===== config.mk =====
export PLATFORM = asap7
export DESIGN_NAME = cu_sequencer_flat
export DESIGN_NICKNAME = d
export VERILOG_FILES = /design/src/rtl/cu_sequencer_if.sv /design/src/rtl/cu_sequencer.sv /design/src/flat_wrapper.sv
export SDC_FILE = /design/constraint.sdc
export NUM_CORES = 1
export LEC_CHECK = 0
export BUFFER_PORTS_ARGS = -buffer_cell BUFx2_ASAP7_75t_R
export CELL_PAD_IN_SITES_DETAIL_PLACEMENT = 0
export CELL_PAD_IN_SITES_GLOBAL_PLACEMENT = 1
export CORE_MARGIN = 2
export CORE_UTILIZATION = 40
export CORNER = TC
export CTS_CLUSTER_SIZE = 12
export DETAILED_ROUTE_END_ITERATION = 16
export PLACE_DENSITY_LB_ADDON = 0.3
export SYNTH_ARGS = -nofsm -noshare
export SYNTH_HDL_FRONTEND = slang
export SYNTH_SLANG_ARGS = --single-unit
export TNS_END_PERCENT = 1

===== constraint.sdc =====
# times in ps, capacitances in fF
create_clock -name CLK -period 625 [get_ports CLK]
set_input_delay 93.75 -clock CLK [delete_from_list [all_inputs] [get_ports CLK]]
set_output_delay 93.75 -clock CLK [all_outputs]
set_load 3 [all_outputs]

===== src/rtl/cu_sequencer_if.sv =====
`default_nettype none
// ============================================================================
// Module   : cu_sequencer_if
// Purpose  : Status and control bundle between the control unit and datapath.
// Revision : 1.0
// ============================================================================
interface cu_sequencer_if;
  logic [31:0] IR_OUT;
  logic        CONDTESTER_OUT;
  logic        MOC;
  logic        LSM_DETECT;
  logic        LSM_END;
  logic [34:0] cu_datapath;
  logic [4:0]  state_out;

  modport master (
    input  IR_OUT, CONDTESTER_OUT, MOC, LSM_DETECT, LSM_END,
    output cu_datapath, state_out
  );

  modport slave (
    output IR_OUT, CONDTESTER_OUT, MOC, LSM_DETECT, LSM_END,
    input  cu_datapath, state_out
  );
endinterface
`default_nettype wire


===== src/rtl/cu_sequencer.sv =====
`default_nettype none
// ============================================================================
// Module   : cu_sequencer
// Purpose  : Moore control unit sequencing fetch/decode/execute for the datapath.
// Revision : 1.0
// ============================================================================
module cu_sequencer (
  input  logic           CLK,
  input  logic           RESET,
  cu_sequencer_if.master bus
);

  typedef enum logic [4:0] {
    ST_RST      = 5'd0,
    ST_FETCH0   = 5'd1,
    ST_FETCH1   = 5'd2,
    ST_FETCH2   = 5'd3,
    ST_DECODE   = 5'd4,
    ST_DP       = 5'd5,
    ST_LS_ADDR  = 5'd6,
    ST_LS_WAIT  = 5'd7,
    ST_LS_WB    = 5'd8,
    ST_LSM_INIT = 5'd9,
    ST_LSM_LOOP = 5'd10,
    ST_LSM_WAIT = 5'd11,
    ST_LSM_NEXT = 5'd12,
    ST_LSM_WB   = 5'd13,
    ST_BR       = 5'd14,
    ST_BRL      = 5'd15
  } state_t;

  localparam logic [4:0] c_alu_sub    = 5'b00010;
  localparam logic [4:0] c_alu_add    = 5'b00100;
  localparam logic [4:0] c_alu_mov    = 5'b01101;
  localparam logic [4:0] c_alu_pass_a = 5'b10000;
  localparam logic [4:0] c_alu_bplus4 = 5'b10010;
  localparam logic [2:0] c_size_word  = 3'b010;
  localparam logic [2:0] c_size_byte  = 3'b000;

  state_t      state_q, state_d;
  logic [34:0] word_q, word_d;
  logic [34:0] moc_bits;
  logic        unused_ir_bits;

  // f = IR[24:20]: {P/opc3, U/opc2, B/opc1, W/opc0, L/S}
  function automatic logic [34:0] decode_word(input state_t st, input logic [4:0] f);
    logic [34:0] w;
    w = '0;
    case (st)
      ST_FETCH0: begin
        w[30]    = 1'b1;
        w[26:25] = 2'd1;
        w[24:22] = 3'd4;
        w[18:17] = 2'd0;
        w[15:11] = c_alu_add;
      end
      ST_FETCH1: begin
        w[32]    = 1'b1;
        w[28]    = 1'b1;
        w[27]    = 1'b1;
        w[26:25] = 2'd1;
        w[21:19] = 3'd1;
        w[15:11] = c_alu_bplus4;
        w[9:7]   = c_size_word;
      end
      ST_FETCH2: begin
        w[28]    = 1'b1;
        w[27]    = 1'b1;
        w[9:7]   = c_size_word;
      end
      ST_DP: begin
        w[33]    = 1'b1;
        w[32]    = (f[4:3] != 2'b10);
        w[24:22] = 3'd1;
        w[21:19] = 3'd3;
        w[18:17] = 2'd1;
        w[15:11] = {1'b0, f[4:1]};
      end
      ST_LS_ADDR: begin
        w[30]    = 1'b1;
        w[29]    = ~f[0];
        w[24:22] = 3'd1;
        w[18:17] = 2'd1;
        w[15:11] = f[3] ? c_alu_add : c_alu_sub;
      end
      ST_LS_WAIT: begin
        w[28]    = f[0];
        w[27]    = 1'b1;
        w[16]    = f[0];
        w[10]    = 1'b1;
        w[9:7]   = f[2] ? c_size_byte : c_size_word;
        w[2:1]   = 2'd1;
        w[0]     = 1'b1;
      end
      ST_LS_WB: begin
        if (f[0]) begin
          w[32]    = 1'b1;
          w[24:22] = 3'd2;
          w[21:19] = 3'd3;
          w[15:11] = c_alu_mov;
        end
      end
      ST_LSM_INIT: begin
        w[30]    = 1'b1;
        w[18:17] = 2'd2;
        w[6]     = 1'b1;
        w[5:3]   = {1'b0, f[4:3]};
      end
      ST_LSM_LOOP: begin
        w[5:3]   = 3'b100;
      end
      ST_LSM_WAIT: begin
        w[32]    = f[0];
        w[28]    = f[0];
        w[27]    = 1'b1;
        w[26:25] = 2'd2;
        w[21:19] = 3'd2;
        w[16]    = f[0];
        w[10]    = 1'b1;
        w[9:7]   = c_size_word;
        w[2:1]   = 2'd1;
        w[0]     = 1'b1;
      end
      ST_LSM_NEXT: begin
        w[30]    = 1'b1;
        w[26:25] = 2'd3;
        w[24:22] = 3'd3;
        w[15:11] = c_alu_bplus4;
      end
      ST_LSM_WB: begin
        if (f[1]) begin
          w[32]    = 1'b1;
          w[18:17] = 2'd3;
        end
      end
      ST_BR: begin
        w[32]    = 1'b1;
        w[26:25] = 2'd1;
        w[24:22] = 3'd1;
        w[21:19] = 3'd1;
        w[15:11] = c_alu_add;
      end
      ST_BRL: begin
        w[32]    = 1'b1;
        w[26:25] = 2'd1;
        w[21:19] = 3'd2;
        w[15:11] = c_alu_pass_a;
      end
      default: w = '0;
    endcase
    return w;
  endfunction

  always_comb begin
    state_d = state_q;
    case (state_q)
      ST_RST:      state_d = ST_FETCH0;
      ST_FETCH0:   state_d = ST_FETCH1;
      ST_FETCH1:   state_d = ST_FETCH2;
      ST_FETCH2:   if (bus.MOC) state_d = ST_DECODE;
      ST_DECODE: begin
        if (!bus.CONDTESTER_OUT)               state_d = ST_FETCH0;
        else if (bus.IR_OUT[27:26] == 2'b00)   state_d = ST_DP;
        else if (bus.IR_OUT[27:26] == 2'b01)   state_d = ST_LS_ADDR;
        else if (bus.IR_OUT[27:25] == 3'b100)  state_d = ST_LSM_INIT;
        else if (bus.IR_OUT[27:25] == 3'b101)  state_d = ST_BR;
        else                                   state_d = ST_FETCH0;
      end
      ST_DP:       state_d = ST_FETCH0;
      ST_LS_ADDR:  state_d = ST_LS_WAIT;
      ST_LS_WAIT:  if (bus.MOC) state_d = ST_LS_WB;
      ST_LS_WB:    state_d = ST_FETCH0;
      ST_LSM_INIT: state_d = ST_LSM_LOOP;
      ST_LSM_LOOP: begin
        // End of list wins over a pending transfer.
        if (bus.LSM_END)         state_d = ST_LSM_WB;
        else if (bus.LSM_DETECT) state_d = ST_LSM_WAIT;
      end
      ST_LSM_WAIT: if (bus.MOC) state_d = ST_LSM_NEXT;
      ST_LSM_NEXT: state_d = ST_LSM_LOOP;
      ST_LSM_WB:   state_d = ST_FETCH0;
      ST_BR:       state_d = bus.IR_OUT[24] ? ST_BRL : ST_FETCH0;
      ST_BRL:      state_d = ST_FETCH0;
      default:     state_d = ST_RST;
    endcase
  end

  // The word is registered alongside the state, so it depends only on the state register.
  always_comb begin
    word_d = decode_word(state_d, bus.IR_OUT[24:20]);
  end

  always_ff @(posedge CLK) begin
    if (!RESET) begin
      state_q <= ST_RST;
      word_q  <= '0;
    end else begin
      state_q <= state_d;
      word_q  <= word_d;
    end
  end

  // Only the IR and MDR latch strobes follow MOC within the cycle.
  always_comb begin
    moc_bits     = '0;
    moc_bits[31] = (state_q == ST_FETCH2) & bus.MOC;
    moc_bits[29] = (state_q == ST_LS_WAIT) & bus.IR_OUT[20] & bus.MOC;
  end

  assign bus.cu_datapath = word_q | moc_bits;
  assign bus.state_out   = state_q;
  assign unused_ir_bits  = ^{bus.IR_OUT[31:28], bus.IR_OUT[19:0]};

endmodule
`default_nettype wire


===== src/flat_wrapper.sv =====
// flat-port wrapper written by rule: the top's interface ports become plain ports
module cu_sequencer_flat 
  (CLK, RESET, bus_IR_OUT, bus_CONDTESTER_OUT, bus_MOC, bus_LSM_DETECT, bus_LSM_END, bus_cu_datapath, bus_state_out);
  cu_sequencer_if bus_i ();
  input  logic CLK;
  input  logic RESET;
  input wire logic [$bits(bus_i.IR_OUT)-1:0] bus_IR_OUT;
  input wire logic [$bits(bus_i.CONDTESTER_OUT)-1:0] bus_CONDTESTER_OUT;
  input wire logic [$bits(bus_i.MOC)-1:0] bus_MOC;
  input wire logic [$bits(bus_i.LSM_DETECT)-1:0] bus_LSM_DETECT;
  input wire logic [$bits(bus_i.LSM_END)-1:0] bus_LSM_END;
  output wire logic [$bits(bus_i.cu_datapath)-1:0] bus_cu_datapath;
  output wire logic [$bits(bus_i.state_out)-1:0] bus_state_out;
  assign bus_i.IR_OUT = bus_IR_OUT;
  assign bus_i.CONDTESTER_OUT = bus_CONDTESTER_OUT;
  assign bus_i.MOC = bus_MOC;
  assign bus_i.LSM_DETECT = bus_LSM_DETECT;
  assign bus_i.LSM_END = bus_LSM_END;
  assign bus_cu_datapath = bus_i.cu_datapath;
  assign bus_state_out = bus_i.state_out;
  cu_sequencer u_core (.CLK(CLK), .RESET(RESET), .bus(bus_i));
endmodule

# Word-level counts from Yosys, hierarchy flattened
# Index checks and enable logic that the tools add are counted.
totals:
  word_cells: 94
  ff_bits: 40
op_classes:
  eq_ne: 33
  reduce_logical: 18
  muxes: 33
  bitwise_logic: 5
ops:
  columns: ["op", "n"]
  rows:
  - ["== test 5 x 4 -> 1 bit (second input constant)", 16]
  - ["one-hot mux 5 bit (11 select lines)", 1]
  - ["two-way mux 5 bit", 10]
  - ["== test 5 x 3 -> 1 bit (second input constant)", 7]
  - ["bitwise OR 35 x 32 -> 35 bit", 1]
  - ["one-hot mux 5 bit (6 select lines)", 1]
  - ["one-hot mux 3 bit (4 select lines)", 2]
  - ["== test 5 x 2 -> 1 bit (second input constant)", 4]
  - ["OR reduction 2 bit", 8]
  - ["two-way mux 4 bit", 3]
  - ["one-hot mux 2 bit (3 select lines)", 2]
  - ["one-hot mux 3 bit (2 select lines)", 2]
  - ["== test 5 x 1 -> 1 bit (second input constant)", 2]
  - ["OR reduction 3 bit", 3]
  - ["OR reduction 4 bit", 2]
  - ["== test 3 bit (second input constant)", 2]
  - ["two-way mux 1 bit", 6]
  - ["two-way mux 2 bit", 3]
  - ["logical NOT 5 bit", 1]
  - ["one-hot mux 1 bit (5 select lines)", 1]
  - ["OR reduction 5 bit", 1]
  - ["one-hot mux 2 bit (2 select lines)", 1]
  - ["AND reduction 2 bit", 2]
  - ["bitwise AND 1 bit", 3]
  - ["5 further kinds", 5]

# Logic depth before layout (Yosys ltp)
# Gate-level depths: netlist of run 1.
depth:
  word_depth: 10
  depth_mapped: 10

# Worst setup path before layout of run 1
# No wires, ideal clock.
synth_timing:
  kind: "register -> register"
  from: "register u_core.state_q[1], in the netlist u_core.bus.state_out[1]"
  to: "register u_core.word_q[12]"
  setup_time_ps: 20.1
  required_time_ps: 604.9
  path_stages_with_launch: 9
  path_slack_ps: 308.9
  arrival_ps: 296.0
  path_cell_list: "DFFHQNx1 > BUFx6f > NOR2x2 > AND4x2 > AO211x2 > OR2x2 > AND4x2 > AO221x1 > OA211x2"
synth_via:
  elab_chain_len: 6
synth_rtl:
  columns: ["item", "line_no", "rtl"]
  rows:
  - ["from (decl)", "cu_sequencer.sv:40", "state_t state_q, state_d;"]
  - ["from (signal assigned)", "cu_sequencer.sv:198", "state_q <= state_d;"]
  - ["== test 5 x 3 -> 1 bit (tied with other cells)", "cu_sequencer.sv:156", "case (state_q)"]
  - ["OR reduction 5 bit (no line) (tied with other cells)", null, null]
  - ["one-hot mux 5 bit (11 select lines) *", "cu_sequencer.sv:156", null]
  - ["== test 5 x 4 -> 1 bit (tied with other cells)", "cu_sequencer.sv:49", "case (st)"]
  - ["OR reduction 2 bit (no line)", null, null]
  - ["one-hot mux 5 bit (6 select lines) *", "cu_sequencer.sv:49", null]
  - ["to (signal assigned)", "cu_sequencer.sv:199", "word_q <= word_d;"]
  - ["to (decl)", "cu_sequencer.sv:41", "logic [34:0] word_q, word_d;"]
# Every way passes the cells marked *; elsewhere a longest branch is shown, timed or not.
# A chain may end at the register's enable or synchronous reset.

# Worst setup path in the final report of run 1
layout_timing:
  from: "register u_core.state_q[2], in the netlist u_core.bus.state_out[2]"
  to: "register u_core.word_q[13]"
# Same word-level chain as after synthesis.

==> flow_metrics.py, run 1 <==
metrics = {
    "power": {
        "power_density_nw_per_um2": 5880,
        "p_sw_uw": 56.5,
        "seqPwrFrac_pct": 42.8,
        "p_clk_share_pct": 21.1,
        "irDropWorstVdd_mv": 1.07,
        "p_leak_nw": 28.1,
        "pwr-share-comb_pct": 36.1,
        "total_power_uw": 173,
        "p_int_uw": 117,
        "sw_frac_of_total_pct": 32.6,
    },
    "timing": {
        "setup_viol": 0,
        "hold_viol": 0,
        "rsz0062_at_grt": "no",
        "finalCritPeriodShare_pct": 60.5,
        "slew_violations": 0,
        "timing.setup.tns_ps": 0,
        "slew_headroom_pct": 58.8,
        "fmax_mhz": 2640,
        "timing.final.ws_setup_ps": 247,
        "skew_ps": 4.56,
        "period_minus_slack_ps": 378,
        "worst_slew_pin_slew_ps": 132,
        "holdWs_ps": 60.6,
    },
    "global_routing": {
        "grt_use_total_pct": 4.49,
        "grt_pass1_wl_um": 860,
        "grt_overflow": 0,
        "grt_max_degree": 27,
        "grt_pass1_vias": 1650,
    },
    "yosys": {
        "synth_area_um2": 26.9,
        "synth_warnings": 1,
        "synth_seq_cells": 31,
        "ys_seq_area_share_pct": 33.6,
        "syn_inst": 231,
        "syn_area_per_cell_um2": 0.116,
        "synth_cell_type_count": 37,
    },
    "clock_network": {
        "clock_latency_ps": 50,
        "cts_max_level": 2,
        "cts_sinks": 31,
        "clk_pin_slew_ps": 29,
        "cts_root_buf": "BUFx2",
        "ctsHoldBuffers": 0,
        "clock_path_buffers": 2,
        "cts_tree": "done",
        "post_cts_resized": 0,
        "numCtsBuffers": 5,
        "post-cts-setup-buffer-count": 0,
    },
    "die": {
        "ios": 78,
        "die_width_um": 12.2,
        "core_um2": 63.4,
        "fp-row-count": 29,
        "initial_core_util_pct": 42.4,
        "die-area_um2": 149,
        "die_h_um": 12.2,
    },
    "placement": {
        "dpl_worst_slack_ps": 256,
        "place_congestion": 0.518,
        "hpwl_um": 436,
        "dpl-instance-area_um2": 28.7,
        "io_buffers": 47,
        "dp.cells": 299,
    },
    "setup_path": {
        "crit_required_ps": 671,
        "crit_type": "reg2reg",
        "cp-end-kind": "flop",
        "cp-start-kind": "flop",
        "cp_max_fo": 12,
        "crit_arrival_ps": 424,
    },
    "drt": {
        "vias_per_cell": 5.65,
        "post_drt_wl_per_cell_um": 1.74,
        "drc_errors": 0,
        "vias": 1735,
        "drt_iter0_markers": 78,
        "wirelength_um": 534,
        "dr.pass1.iters": 3,
        "drtAntennaViolNets": 0,
    },
    "final_layout": {
        "stdcell_count": 307,
        "antenna_cells": 0,
        "final_util_pct": 46.4,
        "area_growth_pct": 9.49,
        "fin_area_um2": 29.5,
        "drive_gt1_share_pct": 49.4,
        "nNetsFinal": 286,
    },
    "run": {
        "max_cap_violations": 0,
    },
    "hold_path": {
        "min_path_type": "in2reg",
    },
    "run_status": {
        "status": "finished clean",
    },
}
==> power by group through the flow <==
| stage | Combinational (mW) | Sequential [mW] | Clock (mW) |
|---|---|---|---|
| CTS | 0.0628 | 0.0742 | 0.0371 |
| floorplan | 0.0633 | 0.0734 | 0 |
| global route | 0.0659 | 0.0747 | 0.0392 |
| global placement | 0.0628 | 0.0770 | 0 |
| detailed placement | 0.0628 | 0.0769 | 0 |
| finish | 0.0625 | 0.0742 | 0.0366 |
==> state kept, by name, summed over array words and instances, names as in the netlist <==
register / cells
u_core.word_q: 27
u_core.bus.state_out: 4
==> final timing paths <==
check                                              from           endpoint  slack, ps  depth (start not counted)
worst min register to register  u_core.bus.state_out[3]  u_core.word_q[10]        120                          2
worst min-delay path                     bus_IR_OUT[23]   u_core.word_q[3]         61                          2
worst max register to register  u_core.bus.state_out[2]  u_core.word_q[13]        247                          7
worst max-delay path            u_core.bus.state_out[2]  u_core.word_q[13]        247                          7
==> Yosys cell counts <==
master / count / area [µm²]
NOR2x1: 3 / 0.262
INVx2: 3 / 0.175
AO21x1: 13 / 1.14
AO21x2: 2 / 0.204
AOI21x1: 2 / 0.233
BUFx3: 2 / 0.175
AND2x2: 20 / 1.75
OR4x2: 1 / 0.117
OR3x2: 1 / 0.102
TIELOx1: 1 / 0.0437
AO211x2: 1 / 0.233
NOR3x1: 2 / 0.321
AND4x2: 6 / 0.700
OA21x2: 13 / 1.33
XNOR2x2: 1 / 0.160
BUFx2: 36 / 2.62
OA31x2: 1 / 0.219
INVx8: 1 / 0.146
BUFx6f: 3 / 0.437
AND2x4: 2 / 0.292
AND3x1: 12 / 1.05
INVx1: 33 / 1.44
OR2x2: 5 / 0.437
OAI21x1: 2 / 0.233
AND5x1: 2 / 0.233
NOR2x2: 2 / 0.292
OA211x2: 5 / 0.583
OA221x2: 1 / 0.233
AO221x2: 2 / 0.321
AND4x1: 3 / 0.306
OR4x1: 1 / 0.102
NAND2x1: 7 / 0.612
AO32x2: 1 / 0.131
BUFx12f: 1 / 0.262
AO221x1: 3 / 0.437
DFFHQNx1: 31 / 9.04
OR3x1: 6 / 0.525
==> routing by layer <==
layer  part of all wire (%)  routed length, µm  up-vias  GRT usage, %
M1                        -                  -      756             -
M2                       40                214      851          9.55
M3                       44                237       99          8.24
M4                      9.4                 50       29          2.02
M5                      5.8                 31        0          2.21
M6                        0                  0        0             0
M7                        0                  0        -             0
==> kinds of logic (layout without fill, tap and decap cells) <==
logic type	Yosys count	in the layout	share of synthesized area, %
buffers and inverters	79	92	19.6
XOR/XNOR	1	1	0.596
AO/OA/AOI/OAI	46	46	19.7
AND/OR/NAND/NOR	73	73	26.4
flip-flops	31	31	33.6
other	1	6	0.163
==> cell usage in the layout (no fill, tap or decap), drive strengths merged <==
master,instances
BUF,55
INV,37
DFFHQN,31
AND2,22
AO21,15
OA21,13
AND3,12
AND4,9
NAND2,7
OR3,7
TIELO,6
OA211,5
OR2,5
NOR2,5
AO221,5
AND5,2
OAI21,2
AOI21,2
NOR3,2
OR4,2
AO211,1
OA31,1
AO32,1
XNOR2,1
OA221,1
==> area by class of cell <==
cell class              instances  area [µm²]
fillers                       371        34.0
repair buffers                 47        3.43
clock buffers                   8       0.714
flip-flops and latches         31        9.04
tie cells                       6       0.262
inverters                      37        1.76
multi-input cells             120        12.6
well taps                      58        1.69
==> critical path, cell delays in order, from the launching register on <==
cell      delay, ps
DFFHQNx1         97
INVx2            36
OR4x1            42
AND4x1           19
OR3x1            54
AND2x4           39
AO221x2          44
OA221x2          39
Power figures use the tool's default switching activity.
==> run 2: changes to the inputs <==
--- a/config.mk
+++ b/config.mk
@@ -9,7 +9,7 @@
 export CELL_PAD_IN_SITES_DETAIL_PLACEMENT = 0
 export CELL_PAD_IN_SITES_GLOBAL_PLACEMENT = 1
 export CORE_MARGIN = 2
-export CORE_UTILIZATION = 40
+export CORE_UTILIZATION = 34
 export CORNER = TC
 export CTS_CLUSTER_SIZE = 12
 export DETAILED_ROUTE_END_ITERATION = 16
==> constraint.sdc (replaced) <==
# times in ps, capacitances in fF
create_clock -name CLK -period 315 [get_ports CLK]
set_input_delay 47.25 -clock CLK [delete_from_list [all_inputs] [get_ports CLK]]
set_output_delay 47.25 -clock CLK [all_outputs]
set_load 3 [all_outputs]
==> flow_metrics.py, run 2 (synthesis results as in run 1) <==
metrics = {
    "drt": {
        "vias_per_cell": 5.41,
        "wl_m2_um": 222,
        "dr.max_layer_used": "M5",
        "dr_wl_m3_um": 241,
        "vias": 1838,
        "wirelength_um": 551,
        "drc_errors": 0,
        "wl_m4_um": 53,
        "drt_iter0_markers": 37,
        "post_drt_wl_per_cell_um": 1.62,
        "drtAntennaViolNets": 0,
        "dr.pass1.iters": 2,
    },
    "final_layout": {
        "largest_register_ffs": 27,
        "mostFrequentLayoutCell": "BUFx2",
        "fin_area_um2": 32.4,
        "regMostFlops": "u_core.word_q",
        "area_growth_pct": 20.4,
        "fillers": 428,
        "antenna_cells": 0,
        "nNetsFinal": 313,
        "stdcell_count": 340,
        "final_cell_mix": "BUFx2, INVx1, DFFHQNx1",
        "drive_gt1_share_pct": 55.1,
    },
    "timing": {
        "slew_violations": 0,
        "setup_viol": 2,
        "timing.final.ws_setup_ps": -2.12,
        "hold_viol": 0,
        "finalCritPeriodShare_pct": 101,
        "worst_slew_pin_slew_ps": 79.9,
        "slew_headroom_pct": 75.0,
        "period_minus_slack_ps": 317,
        "fmax_mhz": 3150,
        "skew_ps": 5.30,
        "rsz0062_at_grt": "yes",
        "timing.setup.tns_ps": -2.60,
    },
    "run_status": {
        "violations": "setup timing",
        "status": "complete, but fails checks",
    },
    "placement": {
        "hpwl_um": 464,
        "dp.cells": 331,
        "io_buffers": 47,
        "place_congestion": 0.564,
        "dpl-instance-area_um2": 31.5,
        "dpl_worst_slack_ps": -1.54,
    },
    "setup_path": {
        "cp-end-kind": "flop",
        "cp_slowest_stage_delay_ps": 57,
        "cp_top_family": "simple AND/OR/NAND/NOR gates",
        "crit_chain": "BUFx6f, BUFx6f, NOR2x2, AND4x2, AO211x2, OR2x2, AND4x2, AO221x1, OA211x2",
        "crit_cells": 9,
        "critical_path.slowest_cell": "DFFHQNx1",
        "crit_type": "reg2reg",
        "crit_required_ps": 353,
        "crit_arrival_ps": 355,
        "path_buf_inv": 2,
        "cp-start-kind": "flop",
        "cp_max_fo": 6,
        "worst-r2r-cell-count": 9,
    },
    "global_routing": {
        "grt_pass1_wl_um": 874,
        "grt_overflow": 0,
        "grt_pass1_vias": 1737,
        "grt_use_total_pct": 4.10,
        "grt_max_degree": 27,
    },
    "die": {
        "fp-row-count": 32,
        "initial_core_util_pct": 35.4,
        "die_h_um": 12.9,
        "die-area_um2": 166,
        "die_width_um": 12.9,
        "core_um2": 76.0,
        "ios": 78,
    },
    "clock_network": {
        "cts_tree": "done",
        "cts_sinks": 31,
        "clk_pin_slew_ps": 29,
        "cts_max_level": 2,
        "clock_latency_ps": 51,
        "ctsHoldBuffers": 0,
        "numCtsBuffers": 5,
        "cts_root_buf": "BUFx2",
        "clock_path_buffers": 2,
    },
    "power": {
        "irDropWorstVdd_mv": 2.50,
        "p_leak_nw": 33.8,
        "total_power_uw": 367,
        "power_density_nw_per_um2": 11300,
    },
    "hold_path": {
        "hold_depth": 2,
        "min_path_type": "in2reg",
    },
    "run": {
        "max_cap_violations": 0,
    },
}
[run 2: what timing repair did]
action | 4_1_cts | 5_1_grt
pin swaps | 0 | 2
gates resized for setup | 2 | 2
setup endpoints to repair | 6 | 8
setup buffers | 0 | 1
[run 2: layout make-up]
class,instances,area [µm²],share of cell area [%]
clock buffer,8,0.714,2.21
inverter,37,1.76,5.45
multi-input combinational,120,12.6,38.9
sequential,31,9.04,27.9
tap,64,1.87,5.76
tie,6,0.262,0.810
timing repair buffer,74,6.15,19.0
[run 2: final timing paths]
check,from,endpoint,slack (ps)
min reg2reg,u_core.bus.state_out[3],u_core.word_q[10],117
max reg2reg,u_core.bus.state_out[1],u_core.word_q[12],-2
min,bus_IR_OUT[23],u_core.word_q[3],12
max,u_core.bus.state_out[1],u_core.word_q[12],-2
[run 2: report_power, final]
part           switching [mW]  total (mW)  internal (mW)
Combinational          0.0760       0.156         0.0796
Sequential            0.00348       0.139          0.136
Clock                  0.0368      0.0722         0.0354
Total                   0.116       0.367          0.251
[run 2: metrics by stage]
stage / util (%) / hold slack, ps
floorplan: - / 49.1
global placement: 41.4 / 71.4
detailed placement: 41.4 / 72.0
CTS: 42.4 / 11.8
global route: 42.6 / 9.85
finish: 42.6 / 12.0
[run 2: per-layer routing]
metal | up-vias | GRT usage, %
M7 | - | 0
M6 | 0 | 0
M3 | 89 | 7.61
M4 | 30 | 1.65
M1 | 810 | -
M2 | 909 | 8.95
M5 | 0 | 1.86
==> run 3: changes to the inputs <==
--- a/config.mk
+++ b/config.mk
@@ -5,14 +5,14 @@
 export SDC_FILE = /design/constraint.sdc
 export NUM_CORES = 1
 export LEC_CHECK = 0
-export BUFFER_PORTS_ARGS = -buffer_cell BUFx2_ASAP7_75t_R
 export CELL_PAD_IN_SITES_DETAIL_PLACEMENT = 0
 export CELL_PAD_IN_SITES_GLOBAL_PLACEMENT = 1
 export CORE_MARGIN = 2
-export CORE_UTILIZATION = 34
+export CORE_UTILIZATION = 42
 export CORNER = TC
 export CTS_CLUSTER_SIZE = 12
 export DETAILED_ROUTE_END_ITERATION = 16
+export DONT_BUFFER_PORTS = 1
 export PLACE_DENSITY_LB_ADDON = 0.3
 export SYNTH_ARGS = -nofsm -noshare
 export SYNTH_HDL_FRONTEND = slang
==> flow_metrics.py, run 3 (synthesis results as in run 1) <==
metrics = {
    "timing": {
        "timing.final.ws_setup_ps": -2.31,
        "setup_viol": 5,
        "worst_slew_pin_slew_ps": 87.6,
        "slew_violations": 0,
        "fmax_mhz": 3150,
        "holdWs_ps": 6.67,
        "hold_viol": 0,
        "rsz0062_at_grt": "yes",
        "period_minus_slack_ps": 317,
        "skew_ps": 5.83,
        "finalCritPeriodShare_pct": 101,
        "slew_headroom_pct": 72.6,
    },
    "setup_path": {
        "crit_type": "reg2reg",
        "cp-start-kind": "flop",
        "r2r_setup_slack_ps": -2,
        "cp_slowest_stage_delay_ps": 74,
        "crit_arrival_ps": 365,
        "cp_top_family": "compound AO/OA/AOI/OAI gates",
        "path_buf_inv": 2,
        "cp_max_fo": 7,
        "cp-end-kind": "flop",
        "crit_chain": "INVx2, BUFx3, AND4x2, AO21x2, OR3x2, AND2x4, AO221x2, OA211x2",
        "crit_required_ps": 362,
        "critical_path.slowest_cell": "DFFHQNx1",
    },
    "power": {
        "power_density_nw_per_um2": 13500,
        "irDropWorstVdd_mv": 2.03,
        "p_leak_nw": 32.0,
    },
    "clock_network": {
        "cts_max_level": 2,
        "numCtsBuffers": 5,
        "clock_latency_ps": 52,
        "clk_pin_slew_ps": 33,
        "cts_sinks": 31,
        "cts_tree": "done",
        "cts_root_buf": "BUFx2",
        "clock_path_buffers": 2,
    },
    "global_routing": {
        "grt_max_degree": 20,
        "grt_overflow": 0,
        "grt_pass1_wl_um": 910,
        "grt_pass1_vias": 1793,
        "grt_use_total_pct": 4.74,
    },
    "final_layout": {
        "fin_area_um2": 30.9,
        "final_cell_mix": "INVx1, DFFHQNx1, BUFx3",
        "final_util_pct": 49.7,
        "drive_gt1_share_pct": 50.0,
        "largest_register_ffs": 27,
        "regMostFlops": "u_core.word_q",
        "mostFrequentLayoutCell": "INVx1",
        "area_growth_pct": 14.7,
        "antenna_cells": 0,
        "nNetsFinal": 279,
    },
    "placement": {
        "hpwl_um": 446,
        "place_congestion": 0.512,
        "io_buffers": 0,
        "dpl-instance-area_um2": 28.2,
        "dpl_worst_slack_ps": -6.10,
    },
    "drt": {
        "drtAntennaViolNets": 0,
        "wl_m4_um": 59,
        "wirelength_um": 566,
        "dr.pass1.iters": 4,
        "drt_iter0_markers": 68,
        "drc_errors": 0,
        "dr_wl_m3_um": 258,
        "vias_per_cell": 6.03,
        "vias": 1810,
        "wl_m2_um": 217,
        "post_drt_wl_per_cell_um": 1.89,
    },
    "die": {
        "initial_core_util_pct": 43.3,
        "die_width_um": 12.0,
        "fp-row-count": 29,
        "die-area_um2": 144,
        "die_h_um": 12.0,
        "ios": 78,
        "core_um2": 62.2,
    },
    "run": {
        "max_cap_violations": 0,
    },
    "hold_path": {
        "min_path_type": "in2reg",
    },
    "run_status": {
        "violations": "setup timing",
        "status": "complete, but fails checks",
    },
}
-- run 3: cell types whose count changed in the layout (fill, tap and decap cells not counted), sizes merged --
cell,change
BUF,-34
-- run 3: worst paths after layout --
kind | from | end | cells after the start
worst max-delay path | u_core.bus.state_out[2] | u_core.word_q[12] | 8
worst min-delay path | bus_IR_OUT[24] | u_core.word_q[4] | 2
worst max register to register | u_core.bus.state_out[2] | u_core.word_q[12] | 8
worst min register to register | u_core.bus.state_out[3] | u_core.word_q[10] | 3
-- run 3: final cells by class --
class | instances | area (µm²)
Multi-Input combinational cell | 120 | 13.0
Sequential cell | 31 | 9.04
Tie cell | 6 | 0.262
Tap cell | 58 | 1.69
Timing Repair Buffer | 40 | 3.65
Inverter | 37 | 1.78
Clock buffer | 8 | 1.44
Fill cell | 348 | 31.3
-- run 3: per-layer routing --
layer	vias to the layer above	share of wire, %	GRT usage (%)
M6	0	0	0
M2	935	38	9.83
M7	-	0	0
M1	741	-	-
M4	31	10	2.13
M3	103	46	9.09
M5	0	5.5	2.11
-- run 3: timing repair --
| action | 4_1_cts | 5_1_grt |
|---|---|---|
| hold buffers | 5 | 1 |
| gates cloned | 1 | 0 |
| endpoints found under the hold margin | 23 | 1 |
| pin swaps | 2 | 5 |
| endpoints found under the setup margin | 5 | 8 |
| gates resized for setup | 5 | 3 |
| setup buffers | 2 | 1 |
-- run 3: per-stage QoR --
step / total power [mW] / setup TNS, ps / std cells
2_1_floorplan: 0.271 / -1.10 / 236
3_3_place_gp: 0.281 / -13.4 / 282
3_5_place_dp: 0.281 / -9.05 / 282
4_1_cts: 0.417 / -0.308 / 298
5_1_grt: 0.427 / -53.3 / 300
6_report: 0.416 / -9.39 / 300
-- run 3: report_power, final --
part / leakage [nW] / internal, mW / switching [mW]
sequential: 6.87 / 0.136 / 0.00360
combinational: 23.1 / 0.0697 / 0.0732
clock: 2.08 / 0.0921 / 0.0414
total: 32.0 / 0.298 / 0.118
